`config.mk`:
```
export PLATFORM = asap7
export DESIGN_NAME = key_conditioner_flat
export DESIGN_NICKNAME = d
export VERILOG_FILES = /design/src/rtl/key_pkg.sv /design/src/rtl/key_if.sv /design/src/rtl/key_channel.sv /design/src/rtl/key_conditioner.sv /design/src/flat_wrapper.sv
export SDC_FILE = /design/constraint.sdc
export NUM_CORES = 1
export LEC_CHECK = 0
export BUFFER_PORTS_ARGS = -buffer_cell BUFx2_ASAP7_75t_R
export CELL_PAD_IN_SITES_DETAIL_PLACEMENT = 1
export CELL_PAD_IN_SITES_GLOBAL_PLACEMENT = 2
export CORE_MARGIN = 1
export CORE_UTILIZATION = 40
export CORNER = BC
export DETAILED_ROUTE_END_ITERATION = 6
export GPL_TIMING_DRIVEN = 0
export PLACE_DENSITY = 0.83
export SYNTH_ARGS = -nofsm -noshare
export SYNTH_HDL_FRONTEND = slang
export SYNTH_SLANG_ARGS = --single-unit
```
`constraint.sdc`:
```
# times in ps, capacitances in fF
create_clock -name clk -period 250 [get_ports clk]
set_input_delay 50 -clock clk [delete_from_list [all_inputs] [get_ports clk]]
set_output_delay 50 -clock clk [all_outputs]
set_load 1 [all_outputs]
```
`src/rtl/key_pkg.sv`:
```
// Shared types and width helpers for the key conditioner.
// key_channel and key_conditioner import this package.
package key_pkg;

    typedef enum logic [1:0] {
        IDLE   = 2'd0,
        HELD   = 2'd1,
        REPEAT = 2'd2
    } key_state_t;

    localparam int STATE_W = 2;

    // Counter width for a range of n values; never narrower than one bit.
    function automatic int cnt_width(input int n);
        return (n <= 1) ? 1 : $clog2(n);
    endfunction

    function automatic int max_int(input int a, input int b);
        return (a > b) ? a : b;
    endfunction

    localparam int DEF_DB_W   = cnt_width(2_000_000);
    localparam int DEF_HOLD_W = cnt_width(max_int(100_000_000, 10_000_000));

endpackage

```
`src/rtl/key_if.sv`:
```
// Key bundle between the raw pins (master side) and the conditioner (slave side).
interface key_if #(
    parameter int N_KEYS = 3
);
    // No valid/ready here: key_raw is sampled every cycle, and press/release/repeat
    // are single-cycle qualifiers that are valid exactly in the cycle they are high.
    logic [N_KEYS-1:0]   key_raw;
    logic [N_KEYS-1:0]   key_level;
    logic [N_KEYS-1:0]   key_press;
    logic [N_KEYS-1:0]   key_release;
    logic [N_KEYS-1:0]   key_repeat;
    logic [2*N_KEYS-1:0] dbg_state;

    modport master (
        output key_raw,
        input  key_level, key_press, key_release, key_repeat, dbg_state
    );

    modport slave (
        input  key_raw,
        output key_level, key_press, key_release, key_repeat, dbg_state
    );
endinterface

```
`src/rtl/key_channel.sv`:
```
// One key channel: 2-FF synchronizer, debounce window, press/release pulses
// and the hold/auto-repeat FSM.
module key_channel
    import key_pkg::*;
#(
    parameter int DEBOUNCE_CYCLES = 2_000_000,
    parameter int LONG_CYCLES     = 100_000_000,
    parameter int REPEAT_CYCLES   = 10_000_000,
    parameter bit ACTIVE_HIGH     = 1'b1
) (
    input  logic       clk,
    input  logic       rst_n,
    input  logic       key_raw,
    output logic       key_level,
    output logic       key_press,
    output logic       key_release,
    output logic       key_repeat,
    output key_state_t dbg_state
);

    localparam int DB_W   = cnt_width(DEBOUNCE_CYCLES);
    localparam int HOLD_W = cnt_width(max_int(LONG_CYCLES, REPEAT_CYCLES));

    localparam logic [DB_W-1:0]   DB_LAST   = DB_W'(DEBOUNCE_CYCLES - 1);
    localparam logic [HOLD_W-1:0] LONG_LAST = HOLD_W'(LONG_CYCLES - 1);
    localparam logic [HOLD_W-1:0] REP_LAST  = HOLD_W'(REPEAT_CYCLES - 1);
    localparam logic              RAW_IDLE  = ACTIVE_HIGH ? 1'b0 : 1'b1;

    logic              s1_q, s1_d, s2_q, s2_d;
    logic              level_q, level_d;
    logic [DB_W-1:0]   db_cnt_q, db_cnt_d;
    logic              press_q, press_d;
    logic              release_q, release_d;
    logic              repeat_q, repeat_d;
    key_state_t        state_q, state_d;
    logic [HOLD_W-1:0] hold_q, hold_d;
    logic              p, accept, press_evt, release_evt;

    assign p           = ACTIVE_HIGH ? s2_q : ~s2_q;
    assign press_evt   = accept & p;
    assign release_evt = accept & ~p;

    // Any sample agreeing with the current level restarts the window.
    always_comb begin
        s1_d     = key_raw;
        s2_d     = s1_q;
        level_d  = level_q;
        db_cnt_d = '0;
        accept   = 1'b0;
        if (p != level_q) begin
            if (db_cnt_q == DB_LAST) begin
                level_d = p;
                accept  = 1'b1;
            end else begin
                db_cnt_d = db_cnt_q + DB_W'(1);
            end
        end
    end

    always_comb begin
        state_d = state_q;
        hold_d  = hold_q;
        case (state_q)
            IDLE: begin
                hold_d = '0;
                if (press_evt) state_d = HELD;
            end
            HELD: begin
                if (release_evt) begin
                    state_d = IDLE;
                    hold_d  = '0;
                end else if (hold_q == LONG_LAST) begin
                    state_d = REPEAT;
                    hold_d  = '0;
                end else begin
                    hold_d = hold_q + HOLD_W'(1);
                end
            end
            REPEAT: begin
                if (release_evt) begin
                    state_d = IDLE;
                    hold_d  = '0;
                end else if (hold_q == REP_LAST) begin
                    hold_d = '0;
                end else begin
                    hold_d = hold_q + HOLD_W'(1);
                end
            end
            default: begin
                state_d = IDLE;
                hold_d  = '0;
            end
        endcase
    end

    // A release accepted on a threshold cycle suppresses that repeat.
    always_comb begin
        press_d   = press_evt;
        release_d = release_evt;
        repeat_d  = 1'b0;
        case (state_q)
            HELD:    repeat_d = (hold_q == LONG_LAST) && !release_evt;
            REPEAT:  repeat_d = (hold_q == REP_LAST) && !release_evt;
            default: repeat_d = 1'b0;
        endcase
    end

    always_ff @(posedge clk or negedge rst_n) begin
        if (!rst_n) begin
            s1_q      <= RAW_IDLE;
            s2_q      <= RAW_IDLE;
            level_q   <= 1'b0;
            db_cnt_q  <= '0;
            press_q   <= 1'b0;
            release_q <= 1'b0;
            repeat_q  <= 1'b0;
        end else begin
            s1_q      <= s1_d;
            s2_q      <= s2_d;
            level_q   <= level_d;
            db_cnt_q  <= db_cnt_d;
            press_q   <= press_d;
            release_q <= release_d;
            repeat_q  <= repeat_d;
        end
    end

    always_ff @(posedge clk or negedge rst_n) begin
        if (!rst_n) begin
            state_q <= IDLE;
            hold_q  <= '0;
        end else begin
            state_q <= state_d;
            hold_q  <= hold_d;
        end
    end

    assign key_level   = level_q;
    assign key_press   = press_q;
    assign key_release = release_q;
    assign key_repeat  = repeat_q;
    assign dbg_state   = state_q;

endmodule

```
`src/rtl/key_conditioner.sv`:
```
// Multi-channel push-button conditioner: N_KEYS independent key_channel
// instances whose outputs are concatenated onto the key bundle.
module key_conditioner
    import key_pkg::*;
#(
    parameter int N_KEYS          = 3,
    parameter int DEBOUNCE_CYCLES = 2_000_000,
    parameter int LONG_CYCLES     = 100_000_000,
    parameter int REPEAT_CYCLES   = 10_000_000,
    parameter bit ACTIVE_HIGH     = 1'b1
) (
    input logic  clk,
    input logic  rst_n,
    key_if.slave kif
);

    for (genvar i = 0; i < N_KEYS; i++) begin : g_ch
        key_state_t ch_state;

        key_channel #(
            .DEBOUNCE_CYCLES (DEBOUNCE_CYCLES),
            .LONG_CYCLES     (LONG_CYCLES),
            .REPEAT_CYCLES   (REPEAT_CYCLES),
            .ACTIVE_HIGH     (ACTIVE_HIGH)
        ) u_ch (
            .clk         (clk),
            .rst_n       (rst_n),
            .key_raw     (kif.key_raw[i]),
            .key_level   (kif.key_level[i]),
            .key_press   (kif.key_press[i]),
            .key_release (kif.key_release[i]),
            .key_repeat  (kif.key_repeat[i]),
            .dbg_state   (ch_state)
        );

        assign kif.dbg_state[STATE_W*i +: STATE_W] = ch_state;
    end

endmodule

```
`src/flat_wrapper.sv`:
```
// flat-port wrapper written by rule: the top's interface ports become plain ports
module key_conditioner_flat import key_pkg::*;
#(
    parameter int N_KEYS          = 3,
    parameter int DEBOUNCE_CYCLES = 2_000_000,
    parameter int LONG_CYCLES     = 100_000_000,
    parameter int REPEAT_CYCLES   = 10_000_000,
    parameter bit ACTIVE_HIGH     = 1'b1
)
  (clk, rst_n, kif_key_raw, kif_key_level, kif_key_press, kif_key_release, kif_key_repeat, kif_dbg_state);
  key_if #(.N_KEYS(N_KEYS)) kif_i ();
  input logic clk;
  input logic rst_n;
  input wire logic [$bits(kif_i.key_raw)-1:0] kif_key_raw;
  output wire logic [$bits(kif_i.key_level)-1:0] kif_key_level;
  output wire logic [$bits(kif_i.key_press)-1:0] kif_key_press;
  output wire logic [$bits(kif_i.key_release)-1:0] kif_key_release;
  output wire logic [$bits(kif_i.key_repeat)-1:0] kif_key_repeat;
  output wire logic [$bits(kif_i.dbg_state)-1:0] kif_dbg_state;
  assign kif_i.key_raw = kif_key_raw;
  assign kif_key_level = kif_i.key_level;
  assign kif_key_press = kif_i.key_press;
  assign kif_key_release = kif_i.key_release;
  assign kif_key_repeat = kif_i.key_repeat;
  assign kif_dbg_state = kif_i.dbg_state;
  key_conditioner #(.N_KEYS(N_KEYS), .DEBOUNCE_CYCLES(DEBOUNCE_CYCLES), .LONG_CYCLES(LONG_CYCLES), .REPEAT_CYCLES(REPEAT_CYCLES), .ACTIVE_HIGH(ACTIVE_HIGH)) u_core (.clk(clk), .rst_n(rst_n), .kif(kif_i));
endmodule
```
# After elaboration in Yosys (flattened, before gate mapping)
# Cells that the tools add are included.
[totals] ram_bits=0 input_bits=5 elab_cells=132 mem_count=0 latchBits=0 reg_bits=168 romBits=0
[op_classes] n_eq_ne=27 addsub=6 div=0 multipliers=0 n_mux=45 shift=0 n_reduce_logical=18 n_bitwise=9 n_lt_le_gt_ge=0
[op_table] op="$mux W27" count=12
[op_table] op="$pmux W27 S2" count=3
[op_table] op="$mux W21" count=6
[op_table] op="$add A27 B1 Y27 const B" count=3
[op_table] op="$eq A27 B24 Y1 const B" count=3
[op_table] op="$eq A27 B27 Y1 const B" count=3
[op_table] op="$add A21 B1 Y21 const B" count=3
[op_table] op="$eq A21 B21 Y1 const B" count=3
[op_table] op="$mux W2" count=12
[op_table] op="$pmux W2 S3" count=3
[op_table] op="$ne A2 B2 Y1 const B" count=6
[op_table] op="$ne A3 B3 Y1 const B" count=3
[op_table] op="$reduce_and A3 Y1" count=3
[op_table] op="$and A1 B1 Y1" count=6
[op_table] op="$eq A2 B1 Y1 const B" count=3
[op_table] op="$eq A2 B2 Y1 const B" count=3
[op_table] op="$logic_and A1 B1 Y1" count=6
[op_table] op="$logic_not A2 Y1" count=3
[op_table] op="$mux W1" count=6
[op_table] op="$pmux W1 S2" count=3
[op_table] op="$reduce_and A2 Y1" count=3
[op_table] op="$logic_not A1 Y1" count=3
[op_table] op="$ne A1 B1 Y1" count=3
[op_table] op="$not A1 Y1" count=3

# Depth between registers and ports, before layout
# Gate-level depths: netlist (run 1).
[depth] ltp_word=7 ltp_mapped=8 ltp_nobuf=6

# Hierarchy
# From an unflattened synthesis (run 1), not the netlist that was laid out.
[hier_totals] cells_unflattened=803 area_unflattened_um2=125.344
[modules_own_cells] module="key_channel at u_core.g_ch[1].u_ch ..." cells_each=265 instances=2 area_each_um2=41.174
[modules_own_cells] module="key_channel at u_core.g_ch[0].u_ch" cells_each=273 instances=1 area_each_um2=42.996

# Worst setup path before layout (run 1)
# OpenSTA, ideal clock, no wires.
[synth_path] path_type="reg2reg" startpoint="reg u_core.g_ch[0].u_ch.db_cnt_q[0]" endpoint="reg u_core.g_ch[0].u_ch.db_cnt_q[19]" t_arrival_ps=269.8 path_buffers=0 required_time_ps=235.4 path_slack_ps=-34.4 stages_incl_launch_ff=7 setup_ps=14.6 path_cell_list="DFFASRHQNx1 -> OR5x1 -> OR5x1 -> OR5x1 -> OR5x1 -> XOR2x2 -> AND2x4"
[synth_between] elab_chain_cells=3 elab_cells_between_ends=4 classes_between="1 x add/sub; 1 x eq/ne; 2 x mux"
[synth_lines] item="from (decl)" line_no="key_channel.sv:31" source="logic [DB_W-1:0] db_cnt_q, db_cnt_d;"
[synth_lines] item="from (signal assigned)" line_no="key_channel.sv:121" source="db_cnt_q <= db_cnt_d;"
[synth_lines] item="$add A21 B1 Y21 / $eq A21 B21 Y1 (equally long branches)" line_no="key_channel.sv:55, key_channel.sv:51"
[synth_lines] item="$mux W21 (*)" line_no="key_channel.sv:51" source="if (db_cnt_q == DB_LAST) begin"
[synth_lines] item="$mux W21 (*)" line_no="key_channel.sv:50" source="if (p != level_q) begin"
[synth_lines] item="named net u_core.g_ch[0].u_ch.db_cnt_d[19]" line_no="key_channel.sv:31"
# The timed path passes the listed nets; every way through them passes the cells marked *.
# A chain may end at the register's enable or synchronous reset.

# Worst setup path in the final report (run 1)
[layout_path] startpoint="reg u_core.g_ch[1].u_ch.hold_q[4]" endpoint="reg u_core.g_ch[1].u_ch.hold_q[20]"
[layout_between] elab_chain_cells=4 elab_cells_between_ends=8 classes_between="1 x add/sub; 2 x eq/ne; 5 x mux"
[layout_lines] item="from (decl)" line_no="key_channel.sv:36" source="logic [HOLD_W-1:0] hold_q, hold_d;"
[layout_lines] item="from (signal assigned)" line_no="key_channel.sv:134" source="hold_q <= hold_d;"
[layout_lines] item="$add A27 B1 Y27 (tied with other cells)" line_no="key_channel.sv:76, key_channel.sv:86"
[layout_lines] item="$mux W27, on equally long branches" line_no="key_channel.sv:83, key_channel.sv:72"
[layout_lines] item="$mux W27, on equally long branches" line_no="key_channel.sv:80, key_channel.sv:69"
[layout_lines] item="$pmux W27 S2 (*)" line_no="key_channel.sv:63" source="case (state_q)"
[layout_lines] item="named net u_core.g_ch[1].u_ch.hold_d[20]" line_no="key_channel.sv:36"
# Marks and branches as above.

==> results.md, run 1 <==
- Seq cells post-synth: 168
- Synth area leaders: DFFASRHQNx1 52%, AND3x1 6.9%, XOR2x2 4.9%, AND2x2 4.1%, NAND2x1 4.1%
- Pleak: 73.5 nW
- Routed wl M3: about 1200 µm
- Largest area contributor in the netlist: DFFASRHQNx1
- Status: finished, final reports clean
- CP Data Arrival Time: 299 ps
- First-pass DRT Iterations: 3
- Final Cycle Share: between 90% and 100%
- Dpl cell area: 136 µm²
- Layout area overhead: 20.2%
- Post-synth top flop: DFFASRHQNx1
- Final Max Tran Viols: 0
- Share of cells above drive strength 1: 28.9%
- First-pass GRT wire length: 3770 µm
- Final setup violation count: 0
- Core region area: 301 µm²
- WL per Instance: 1.92 µm
- Diode count: 0
- TritonCTS Buffers: 17
- Max VDD drop: 5.41 mV
- Commonest cells post-synth: 168 x DFFASRHQNx1, 96 x AND3x1, 58 x AND2x2, 58 x NAND2x1, 57 x INVx1
- Post-Syn Area: 122 µm²
- Startpoint types: register
- Gpl congestion: 0.529
- WHS: 3.80 ps
- Top Metal Used: M5
- Avg Vias per Cell: 6.85
- Final min period: between 200 and 250 ps
- Die X: 19.5 µm
- Largest net degree at the start of global routing: 71
- Fin nets: approximately 1.1k
- Yosys warns: 1
- Post-synth cell types: 26
- Effective utilization at floorplan: between 40% and 50%
- Final global-route overflow total: 0
- Max FO, Critical Path: 5
- Total GRT Usage: about 7.5%
- Count leader, synth: DFFASRHQNx1
- Root buf cell: BUFx4
- Slew headroom: 45.2%
- Vias in the first global route: around 7.7k
- Clock Path Buffers: 2
- Row count: 64
- Seq/Total Area, Yosys: 52.1%
- Worst setup EP type: register
- CTS sink count: around 170
- Clk_skew: 5.34 ps
- Hold Vio Cnt, Final: 0
- DIE AREA: 380 µm²
- Syn avg cell area: 0.156 µm²
- CTS HTree Levels: 4
- Sum Neg Setup Slack: 0 ps
- Non-Filler Instances: 1,198
- Final core occ: 48.8%
- I/O pin cnt: 23
- Port bufs: 22
- Filler cells: 1,951
- Critical Path RT: 299 ps
- DRT iter0 DRCs: around 180
- HP Class: input pin to async pin
- Post-route cell area: 147 µm²
- RSZ-0062 raised after global routing: true
- DR WL M4: ~95 µm
- Most flops, register: u_core.g_ch.u_ch.hold_q
- DP HPWL: 1510 µm
- FF-to-FF path depth: 7
- Fmax: 4010 MHz
- Power density cells: 10,900 nW/µm²
- # DRC: 0
- Mapped Cells: 782
- Ys async rst share: 100%
- Max Cap Viol: 0
- Worst skew pair latency: ~65 ps
- WL final: 2300 µm
- Worst-Margin Slew: ~180 ps
- Kind of critical path: register to register
- Vias: ~8.2k
- M2 WL: 962 µm
- Routed Antenna Nets: 0
- Die Ht: 19.5 µm
- Placed Cells: 1,101
- Max reg flops: 81
- Area fraction of the dominant cell type after synthesis: 52.1%
- CTS tree: done
- Clock transition at the registers of the reported paths: 14 ps
==> through the flow <==
step           power, mW  setup slack (ps)
6_report            1.60             0.470
5_1_grt             1.65             -6.47
4_1_cts             1.61             -4.53
3_5_place_dp       0.662             -37.6
3_3_place_gp       0.658             -37.3
2_1_floorplan      0.633             -22.0
==> layout make-up <==
cell class / instances / area, µm² / area share, %
Clock buffer: 22 / 4.42 / 3.01
Buffer: 28 / 2.38 / 1.62
Timing Repair Buffer: 90 / 7.93 / 5.40
Sequential cell: 168 / 63.7 / 43.3
Inverter: 57 / 2.49 / 1.70
Multi-Input combinational cell: 527 / 54.1 / 36.8
Clock inverter: 10 / 0.948 / 0.645
Tie cell: 168 / 7.35 / 5.00
Tap cell: 128 / 3.73 / 2.54
==> cell usage in the layout, fill, tap and decap left out, types with 6 or more instances in the layout <==
cell type / netlist / final
AND2x2: 58 / 58
AND3x1: 96 / 96
AND4x1: 18 / 18
AND5x1: 12 / 12
BUFx10: 0 / 16
BUFx2: 29 / 50
BUFx3: 0 / 61
DFFASRHQNx1: 168 / 168
INVx1: 57 / 57
NAND2x1: 58 / 58
NAND3x1: 6 / 6
NOR2x1: 17 / 17
OA211x2: 7 / 7
OA21x2: 8 / 8
OAI21x1: 43 / 43
OR2x2: 30 / 30
OR3x1: 52 / 48
OR4x1: 43 / 42
OR5x1: 20 / 20
TIEHIx1: 1 / 168
XNOR2x2: 13 / 13
XOR2x2: 37 / 37
==> worst paths after layout <==
path                                                    startpoint                                          to  slack [ps]
max                        u_core.g_ch[1].u_ch.hold_q[4]$_DFF_PN0_    u_core.g_ch[1].u_ch.hold_q[20]$_DFF_PN0_         0.5
min reg2reg                     u_core.g_ch[1].u_ch.s1_q$_DFF_PN0_             u_core.g_ch[1].u_ch.p$_DFF_PN0_          31
max in group asynchronous                                    rst_n  u_core.g_ch[1].u_ch.db_cnt_q[16]$_DFF_PN0_         113
min in group clk                                    kif_key_raw[0]          u_core.g_ch[0].u_ch.s1_q$_DFF_PN0_           8
min                                                          rst_n    u_core.g_ch[2].u_ch.hold_q[16]$_DFF_PN0_           4
max reg2reg                u_core.g_ch[1].u_ch.hold_q[4]$_DFF_PN0_    u_core.g_ch[1].u_ch.hold_q[20]$_DFF_PN0_         0.5
==> report_power, final <==
group / switching [mW] / internal [mW]
Sequential: 0.00525 / 0.568
Combinational: 0.0609 / 0.0264
Clock: 0.422 / 0.520
==> routing by layer <==
metal	track usage [%]	up-vias
M3	15.3	225
M1	-	3096
M6	0	0
M2	17.8	4843
M7	0	-
M4	1.46	40
M5	2.07	0
==> cell families after synthesis <==
kind of cell / Yosys count / share of synthesized area, %
AO/OA/AOI/OAI: 63 / 5.89
XOR/XNOR: 51 / 6.70
buffers and inverters: 86 / 3.77
flip-flops: 168 / 52.1
other: 1 / 0.0358
AND/OR/NAND/NOR: 413 / 31.5
==> critical path, cell delays in order (launching register included) <==
cell	delay (ps)
DFFASRHQNx1	53
OR4x1	32
OR4x1	30
OR4x1	31
BUFx6f	17
OR4x1	30
XOR2x2	26
AND2x2	14
==> what timing repair did <==
action / CTS / global route
resized for setup: 7 / 7
endpoints found under the hold margin: 17 / 0
hold buffers: 7 / 0
gates cloned: 1 / 0
pin swaps: 16 / 25
endpoints found under the setup margin: 59 / 49
setup buffers: 30 / 28
Note: power is estimated with default switching activity, not from simulation.
==> run 2, diff against run 1 <==
Settings changed: ABC_AREA from default to 1, ABC_CLOCK_PERIOD_IN_PS from default to 280, CORE_UTILIZATION 40 to 44, PLACE_DENSITY 0.83 to 0.89.
Clock period 250 ps to 280 ps, I/O delays scaled along.
==> results.md, run 2 <==
- Status: finished, final reports clean (unchanged)
- Post-synth cell types: 35 (was 26)
- Mapped Cells: 1,151 (was 782)
- Layout area overhead: 12.0% (was 20.2%)
- Hold Vio Cnt, Final: 0 (unchanged)
- Yosys warns: 1 (unchanged)
- Placed Cells: 1,480 (was 1,101)
- Xor/xnor cell area share of the yosys netlist: 5.08% (was 6.70%)
- Non-Filler Instances: 1,517 (was 1,198)
- Max VDD drop: 4.96 mV (was 5.41 mV)
- Gpl congestion: 0.546 (was 0.529)
- Routed Antenna Nets: 0 (unchanged)
- HP Class: input pin to async pin (unchanged)
- Final Cycle Share: 89.7% (was 99.8%)
- Die X: 20.9 µm (was 19.5 µm)
- Seq cells post-synth: 168 (unchanged)
- Vias: 9,596 (was 8,204)
- R2R Path Start: u_core.g_ch[2].u_ch.hold_q[15]$_DFF_PN0_ (was u_core.g_ch[1].u_ch.hold_q[4]$_DFF_PN0_)
- Fmax: 3980 MHz (was 4010 MHz)
- Most frequent cells in the layout: 186 x NOR2x1, 168 x DFFASRHQNx1, 168 x TIEHIx1, 163 x INVx1, 157 x NAND2x1 (was 168 x DFFASRHQNx1, 168 x TIEHIx1, 96 x AND3x1, 61 x BUFx3)
- I/O pin cnt: 23 (unchanged)
- Largest net degree at the start of global routing: 73 (was 71)
- Total GRT Usage: 7.72% (was 7.49%)
- Row count: 69 (was 64)
- Worst-Margin Slew: 118 ps (was 175 ps)
- Sw Ratio: 31.3% (was 30.4%)
- Max incr delay on CP: 56 ps (was 53 ps)
- Largest family of logic cells by synthesized area: simple AND/OR/NAND/NOR gates (unchanged)
- Avg Vias per Cell: 6.33 (was 6.85)
- Synth area leaders: DFFASRHQNx1 40%, NOR2x1 10%, NAND2x1 8.7%, AOI21x1 6.1%, INVx1 4.5% (was DFFASRHQNx1 52%, AND3x1 6.9%, XOR2x2 4.9%, AND2x2 4.1%, NAND2x1 4.1%)
- Fin nets: 1,372 (was 1,062)
- CTS HTree Levels: 4 (unchanged)
- Most flops, register: u_core.g_ch.u_ch.hold_q (unchanged)
- Core region area: 352 µm² (was 301 µm²)
- WP buf/inv: 2 (was 1)
- Commonest cells post-synth: 186 x NOR2x1, 168 x DFFASRHQNx1, 163 x INVx1, 157 x NAND2x1, 83 x AOI21x1 (was 168 x DFFASRHQNx1, 96 x AND3x1, 58 x AND2x2, 58 x NAND2x1, 57 x INVx1)
- Startpoint types: register (unchanged)
- Clock Path Buffers: 2 (unchanged)
- Max Cap Viol: 0 (unchanged)
- Seq/Total Area, Yosys: 40.4% (was 52.1%)
- CP Launch Point: u_core.g_ch[2].u_ch.hold_q[15]$_DFF_PN0_ (was u_core.g_ch[1].u_ch.hold_q[4]$_DFF_PN0_)
- WL per Instance: 1.73 µm (was 1.92 µm)
- Largest area contributor in the netlist: DFFASRHQNx1 (unchanged)
- DP HPWL: 2000 µm (was 1510 µm)
- CP cell instances: NOR2x1, NAND2x1, NOR2x1, INVx1, NOR2x1, AOI21x1, OAI21x1, BUFx12f, NOR2x2 (was OR4x1, OR4x1, OR4x1, BUFx6f, OR4x1, XOR2x2, AND2x2)
- Compound-Gate Fraction of Synth Area: 11.2% (was 5.89%)
- Max reg flops: 81 (unchanged)
- Pleak: 84.0 nW (was 73.5 nW)
- CTS tree: done (unchanged)
- WL final: 2630 µm (was 2300 µm)
- Slew headroom: 63.0% (was 45.2%)
- Clk_skew: 5.07 ps (was 5.34 ps)
- Ys async rst share: 100% (unchanged)
- CTS sink count: 168 (unchanged)
- Area share of and/or/nand/nor cells after synthesis: 36.6% (was 31.5%)
- Sum Neg Setup Slack: 0 ps (unchanged)
- TritonCTS Buffers: 17 (unchanged)
- Commonest non-fill, non-tap cell in the layout: NOR2x1
- Syn avg cell area: 0.137 µm² (was 0.156 µm²)
- Die Ht: 20.9 µm (was 19.5 µm)
- Sequential share of power: 37.5% (was 35.8%)
- Slowest stage cell, crit path: DFFASRHQNx1 (unchanged)
- Most used cell along the critical path: NOR2x1 (was OR4x1)
- First-pass DRT Iterations: 3 (unchanged)
- Vias in the first global route: 9,598 (was 7,733)
- Port bufs: 22 (unchanged)
- Switch Pwr: 0.426 mW (was 0.488 mW)
- Final Max Tran Viols: 0 (unchanged)
- Crit path max-delay family: simple AND/OR/NAND/NOR gates (unchanged)
- First-pass GRT wire length: 4460 µm (was 3770 µm)
- Post-Syn Area: 158 µm² (was 122 µm²)
- # DRC: 0 (unchanged)
- Adder-cell share of the synthesized area: 0% (unchanged)
- Worst setup EP type: register (unchanged)
- Logic gate share of total power: 5.2% (was 5.4%)
- Share of cells above drive strength 1: 18.9% (was 28.9%)
- Power density cells: 7710 nW/µm² (was 10,900 nW/µm²)
- Critical Path RT: 329 ps (was 299 ps)
- Final global-route overflow total: 0 (unchanged)
- DIE AREA: 438 µm² (was 380 µm²)
- Clock transition at the registers of the reported paths: 15 ps (was 14 ps)
- Root buf cell: BUFx4 (unchanged)
- Kind of critical path: register to register (unchanged)
- Diode count: 0 (unchanged)
- Final setup violation count: 0 (unchanged)
- CP Data Arrival Time: 300 ps (was 299 ps)
- RSZ-0062 raised after global routing: false (was true)
- Area fraction of the dominant cell type after synthesis: 40.4% (was 52.1%)
- DRT iter0 DRCs: 195 (was 175)
- Internal power: 0.936 mW (was 1.11 mW)
- Post-synth top flop: DFFASRHQNx1 (unchanged)
- Effective utilization at floorplan: 44.8% (was 40.6%)
- Clock power frac: 57.3% (was 58.8%)
- Max FO, Critical Path: 10 (was 5)
- Count leader, synth: NOR2x1 (was DFFASRHQNx1)
- Worst skew pair latency: 65 ps (about the same)
- Final min period: 251 ps (was 250 ps)
- Setup Fix Bufs, Post-CTS: 0 (was 30)
## run 2: cell types whose count changed in the layout (fill, tap and decap cells not counted), sizes merged, moves of 20 or more
cell and change:
AND2 -20, OR2 -20, OR3 -50, BUF -56, NOR2 +200, NAND3 +26
AOI21 +82, AND3 -41, NAND2 +114, AO21 +21, INV +108, OR4 -33
## run 2: layer usage
layer | share of wire [%] | wire length, µm | up-vias | global-route usage, %
M3 | 52 | 1370 | 219 | 16.6
M5 | 1.6 | 42 | 0 | 1.64
M7 | 0 | 0 | - | 0
M2 | 42 | 1110 | 5478 | 17.7
M4 | 4.0 | 104 | 43 | 1.53
M1 | - | - | 3856 | -
M6 | 0 | 0 | 0 | 0
## run 2: cell families after synthesis
logic type,count (synthesis)
simple gates,575
buf+inv,198
flops,168
compound gates,159
xor+xnor,50
other cells,1
## run 2: timing repair
item	4_1_cts	5_1_grt
hold buffers	6	0
setup endpoints to repair	0	0
resized for setup	0	0
endpoints found under the hold margin	3	0
## run 2: power by group through the flow
stage          Clock [mW]  Sequential [mW]  Combinational [mW]
6_report            0.781            0.511              0.0704
5_1_grt             0.818            0.511              0.0760
4_1_cts             0.795            0.511              0.0704
3_5_place_dp            0            0.524              0.0686
3_3_place_gp            0            0.524              0.0639
2_1_floorplan           0            0.524              0.0424
## run 2: per-stage QoR
stage / setup WS (ps) / util (%) / hold WS [ps] / area (µm²) / total power, mW
2_1_floorplan: 61.4 / - / 30.8 / 165 / 0.566
3_3_place_gp: -5.73 / 48.5 / 31.2 / 171 / 0.588
3_5_place_dp: 38.3 / 48.7 / 31.4 / 171 / 0.593
4_1_cts: 31.0 / 50.2 / 1.57 / 177 / 1.38
5_1_grt: 19.2 / 50.2 / 0.738 / 177 / 1.41
6_report: 28.9 / 50.2 / 3.14 / 177 / 1.36
## run 2: final timing paths
check	slack, ps	end	cells after the start
worst max register to register	29	u_core.g_ch[2].u_ch.hold_q[23]$_DFF_PN0_	9
min in group clk	14	u_core.g_ch[1].u_ch.s1_q$_DFF_PN0_	3
worst min register to register	29	u_core.g_ch[0].u_ch.p$_DFF_PN0_	1
worst min-delay path	3	u_core.g_ch[2].u_ch.hold_q[0]$_DFF_PN0_	1
max in group asynchronous	193	u_core.g_ch[1].u_ch.hold_q[23]$_DFF_PN0_	2
worst max-delay path	29	u_core.g_ch[2].u_ch.hold_q[23]$_DFF_PN0_	9
## run 2: final cells by class
cell class,instances,area (µm²)
clock buffer,21,3.98
tap,138,4.02
tie,168,7.35
buffer,33,3.28
inverter,165,7.29
timing repair buffer,30,2.71
fill,2365,176
clock inverter,10,0.846
multi-input combinational,784,83.4
sequential,168,63.7
==> run 3, diff against run 2 <==
Settings changed: CORE_UTILIZATION 44 to 25, PLACE_DENSITY 0.89 to 0.59.
==> results.md, run 3 (synthesized netlist as in run 2, its figures left out) <==
- Status: finished, final reports clean (unchanged)
- CTS tree: done (unchanged)
- Vias: 9,615 (was 9,596)
- RSZ-0062 raised after global routing: false (unchanged)
- Startpoint types: register (unchanged)
- Fmax: 4010 MHz (was 3980 MHz)
- Final core occ: 28.9% (was 50.2%)
- CP Data Arrival Time: 294 ps (was 300 ps)
- FF-to-FF path depth: 9 (unchanged)
- Final setup violation count: 0 (unchanged)
- Final Max Tran Viols: 0 (unchanged)
- Die Ht: 27.1 µm (was 20.9 µm)
- Tot Pwr: 1.64 mW (was 1.36 mW)
- WL final: 2920 µm (was 2630 µm)
- Final Cycle Share: 89.0% (was 89.7%)
- Dpl cell area: 173 µm² (was 171 µm²)
- Gpl congestion: 0.522 (was 0.546)
- Diode count: 0 (unchanged)
- Share of cells above drive strength 1: 18.8% (was 18.9%)
- Die X: 27.1 µm (was 20.9 µm)
- Largest net degree at the start of global routing: 71 (was 73)
- Fin nets: 1,372 (unchanged)
- CTS HTree Levels: 4 (unchanged)
- Row count: 92 (was 69)
- Final min period: 249 ps (was 251 ps)
- Root buf cell: BUFx8 (was BUFx4)
- DRT iter0 DRCs: 125 (was 195)
- Hold Path Cell Cnt: 2
- Port bufs: 22 (unchanged)
- Post-route setup slack: 30.9 ps (was 28.9 ps)
- Commonest non-fill, non-tap cell in the layout: NOR2x1 (unchanged)
- Effective utilization at floorplan: 25.3% (was 44.8%)
- Kind of critical path: register to register (unchanged)
- Max Cap Viol: 0 (unchanged)
- Pleak: 86.3 nW (was 84.0 nW)
- Clock Path Buffers: 2 (unchanged)
- Multi-input gate area: 83.4 µm² (unchanged)
- Routed Antenna Nets: 0 (unchanged)
- Max reg flops: 81 (unchanged)
- Clk_skew: 6.15 ps (was 5.07 ps)
- Core region area: 622 µm² (was 352 µm²)
- # DRC: 0 (unchanged)
- M2 WL: 1340 µm (was 1110 µm)
- Reg area: 63.7 µm² (unchanged)
- Total GRT Usage: 5.08% (was 7.72%)
- Routed wl M3: 1430 µm (was 1370 µm)
- DIE AREA: 735 µm² (was 438 µm²)
- Clock transition at the registers of the reported paths: 10 ps (was 15 ps)
- Hold Vio Cnt, Final: 0 (unchanged)
- Hold buffers post-CTS: 6 (unchanged)
- DR WL M4: 91 µm (was 104 µm)
- Layout area overhead: 14.2% (was 12.0%)
- Max FO, Critical Path: 10 (unchanged)
- Slew headroom: 56.1% (was 63.0%)
- Place WS: 35.0 ps (was 38.3 ps)
- HP Class: input pin to register (was input pin to async pin)
- Post-route cell area: 180 µm² (was 177 µm²)
- Setup Fix Bufs, Post-CTS: 0 (unchanged)
- WL per Instance: 1.87 µm (was 1.73 µm)
- Sum Neg Setup Slack: 0 ps (unchanged)
- Vias in the first global route: 9,548 (was 9,598)
- First-pass GRT wire length: 4770 µm (was 4460 µm)
- I/O pin cnt: 23 (unchanged)
- CTS sink count: 168 (unchanged)
- DP HPWL: 2170 µm (was 2000 µm)
- Max VDD drop: 5.19 mV (was 4.96 mV)
- Power density cells: 9120 nW/µm² (was 7710 nW/µm²)
- Most flops, register: u_core.g_ch.u_ch.hold_q (unchanged)
- TritonCTS Buffers: 17 (unchanged)
- Worst setup EP type: register (unchanged)
- First-pass DRT Iterations: 2 (was 3)
- Avg Vias per Cell: 6.16 (was 6.33)
- Resize count post-CTS: 0 (unchanged)
- Filler cells: 3,290 (was 2,365)
- Worst skew pair latency: 63 ps (was 65 ps)
- Most frequent cells in the layout: 186 x NOR2x1, 168 x DFFASRHQNx1, 168 x TIEHIx1, 163 x INVx1, 157 x NAND2x1 (unchanged)
- Final global-route overflow total: 0 (unchanged)
- Worst-Margin Slew: 140 ps (was 118 ps)
- Critical Path RT: 325 ps (was 329 ps)
-- run 3: changes by cell type in the layout (fill, tap and decap cells not counted), moves of 2 or more --
cell | before | now
INVx5 | 2 | 0
BUFx16f | 2 | 18
BUFx8 | 0 | 6
INVx4 | 5 | 3
BUFx10 | 16 | 0
-- run 3: worst paths after layout --
check / slack, ps / start / endpoint
min in group asynchronous: 14 / rst_n / u_core.g_ch[1].u_ch.db_cnt_q[13]$_DFF_PN0_
min: 7 / kif_key_raw[0] / u_core.g_ch[0].u_ch.s1_q$_DFF_PN0_
min reg2reg: 32 / u_core.g_ch[1].u_ch.s1_q$_DFF_PN0_ / u_core.g_ch[1].u_ch.p$_DFF_PN0_
max in group asynchronous: 117 / rst_n / u_core.g_ch[2].u_ch.db_cnt_q[2]$_DFF_PN0_
max: 31 / u_core.g_ch[2].u_ch.hold_q[15]$_DFF_PN0_ / u_core.g_ch[2].u_ch.hold_q[13]$_DFF_PN0_
max reg2reg: 31 / u_core.g_ch[2].u_ch.hold_q[15]$_DFF_PN0_ / u_core.g_ch[2].u_ch.hold_q[13]$_DFF_PN0_
-- run 3: through the flow --
step | cells | hold slack [ps]
3_5_place_dp | 1526 | 31.7
3_3_place_gp | 1524 | 31.0
5_1_grt | 1562 | 2.04
4_1_cts | 1562 | 1.37
6_report | 1562 | 6.69
2_1_floorplan | 1318 | 30.8
-- run 3: routing by layer --
| metal | vias up | share of wire [%] | track usage, % |
|---|---|---|---|
| M4 | 36 | 3.1 | 1.41 |
| M1 | 3855 | - | - |
| M2 | 5584 | 46 | 11.9 |
| M7 | - | 0 | 0 |
| M6 | 0 | 0 | 0 |
| M3 | 140 | 49 | 10.0 |
| M5 | 0 | 1.8 | 1.47 |
-- run 3: layout make-up --
type                       count  share of cell area, %
multi-input combinational    784                   46.3
sequential                   168                   35.4
tie                          168                   4.08
inverter                     165                   4.05
clock buffer                  24                   3.60
tap                          184                   2.98
buffer                        33                   1.82
timing repair buffer          30                   1.51
clock inverter                 6                  0.259
-- run 3: where the power goes --
| group | internal [mW] | switching (mW) |
|---|---|---|
| registers | 0.508 | 0.00494 |
| logic | 0.0148 | 0.0562 |
| clock network | 0.664 | 0.393 |
| total | 1.19 | 0.454 |
-- run 3: worst max-delay path, cell delays in order, from the launching register on --
cell and delay, ps:
DFFASRHQNx1 55, NOR2x1 25, NAND2x1 18, NOR2x1 15, INVx1 10, NOR2x1 13
AOI21x1 14, OAI21x1 35, BUFx12f 29, NOR2x2 9
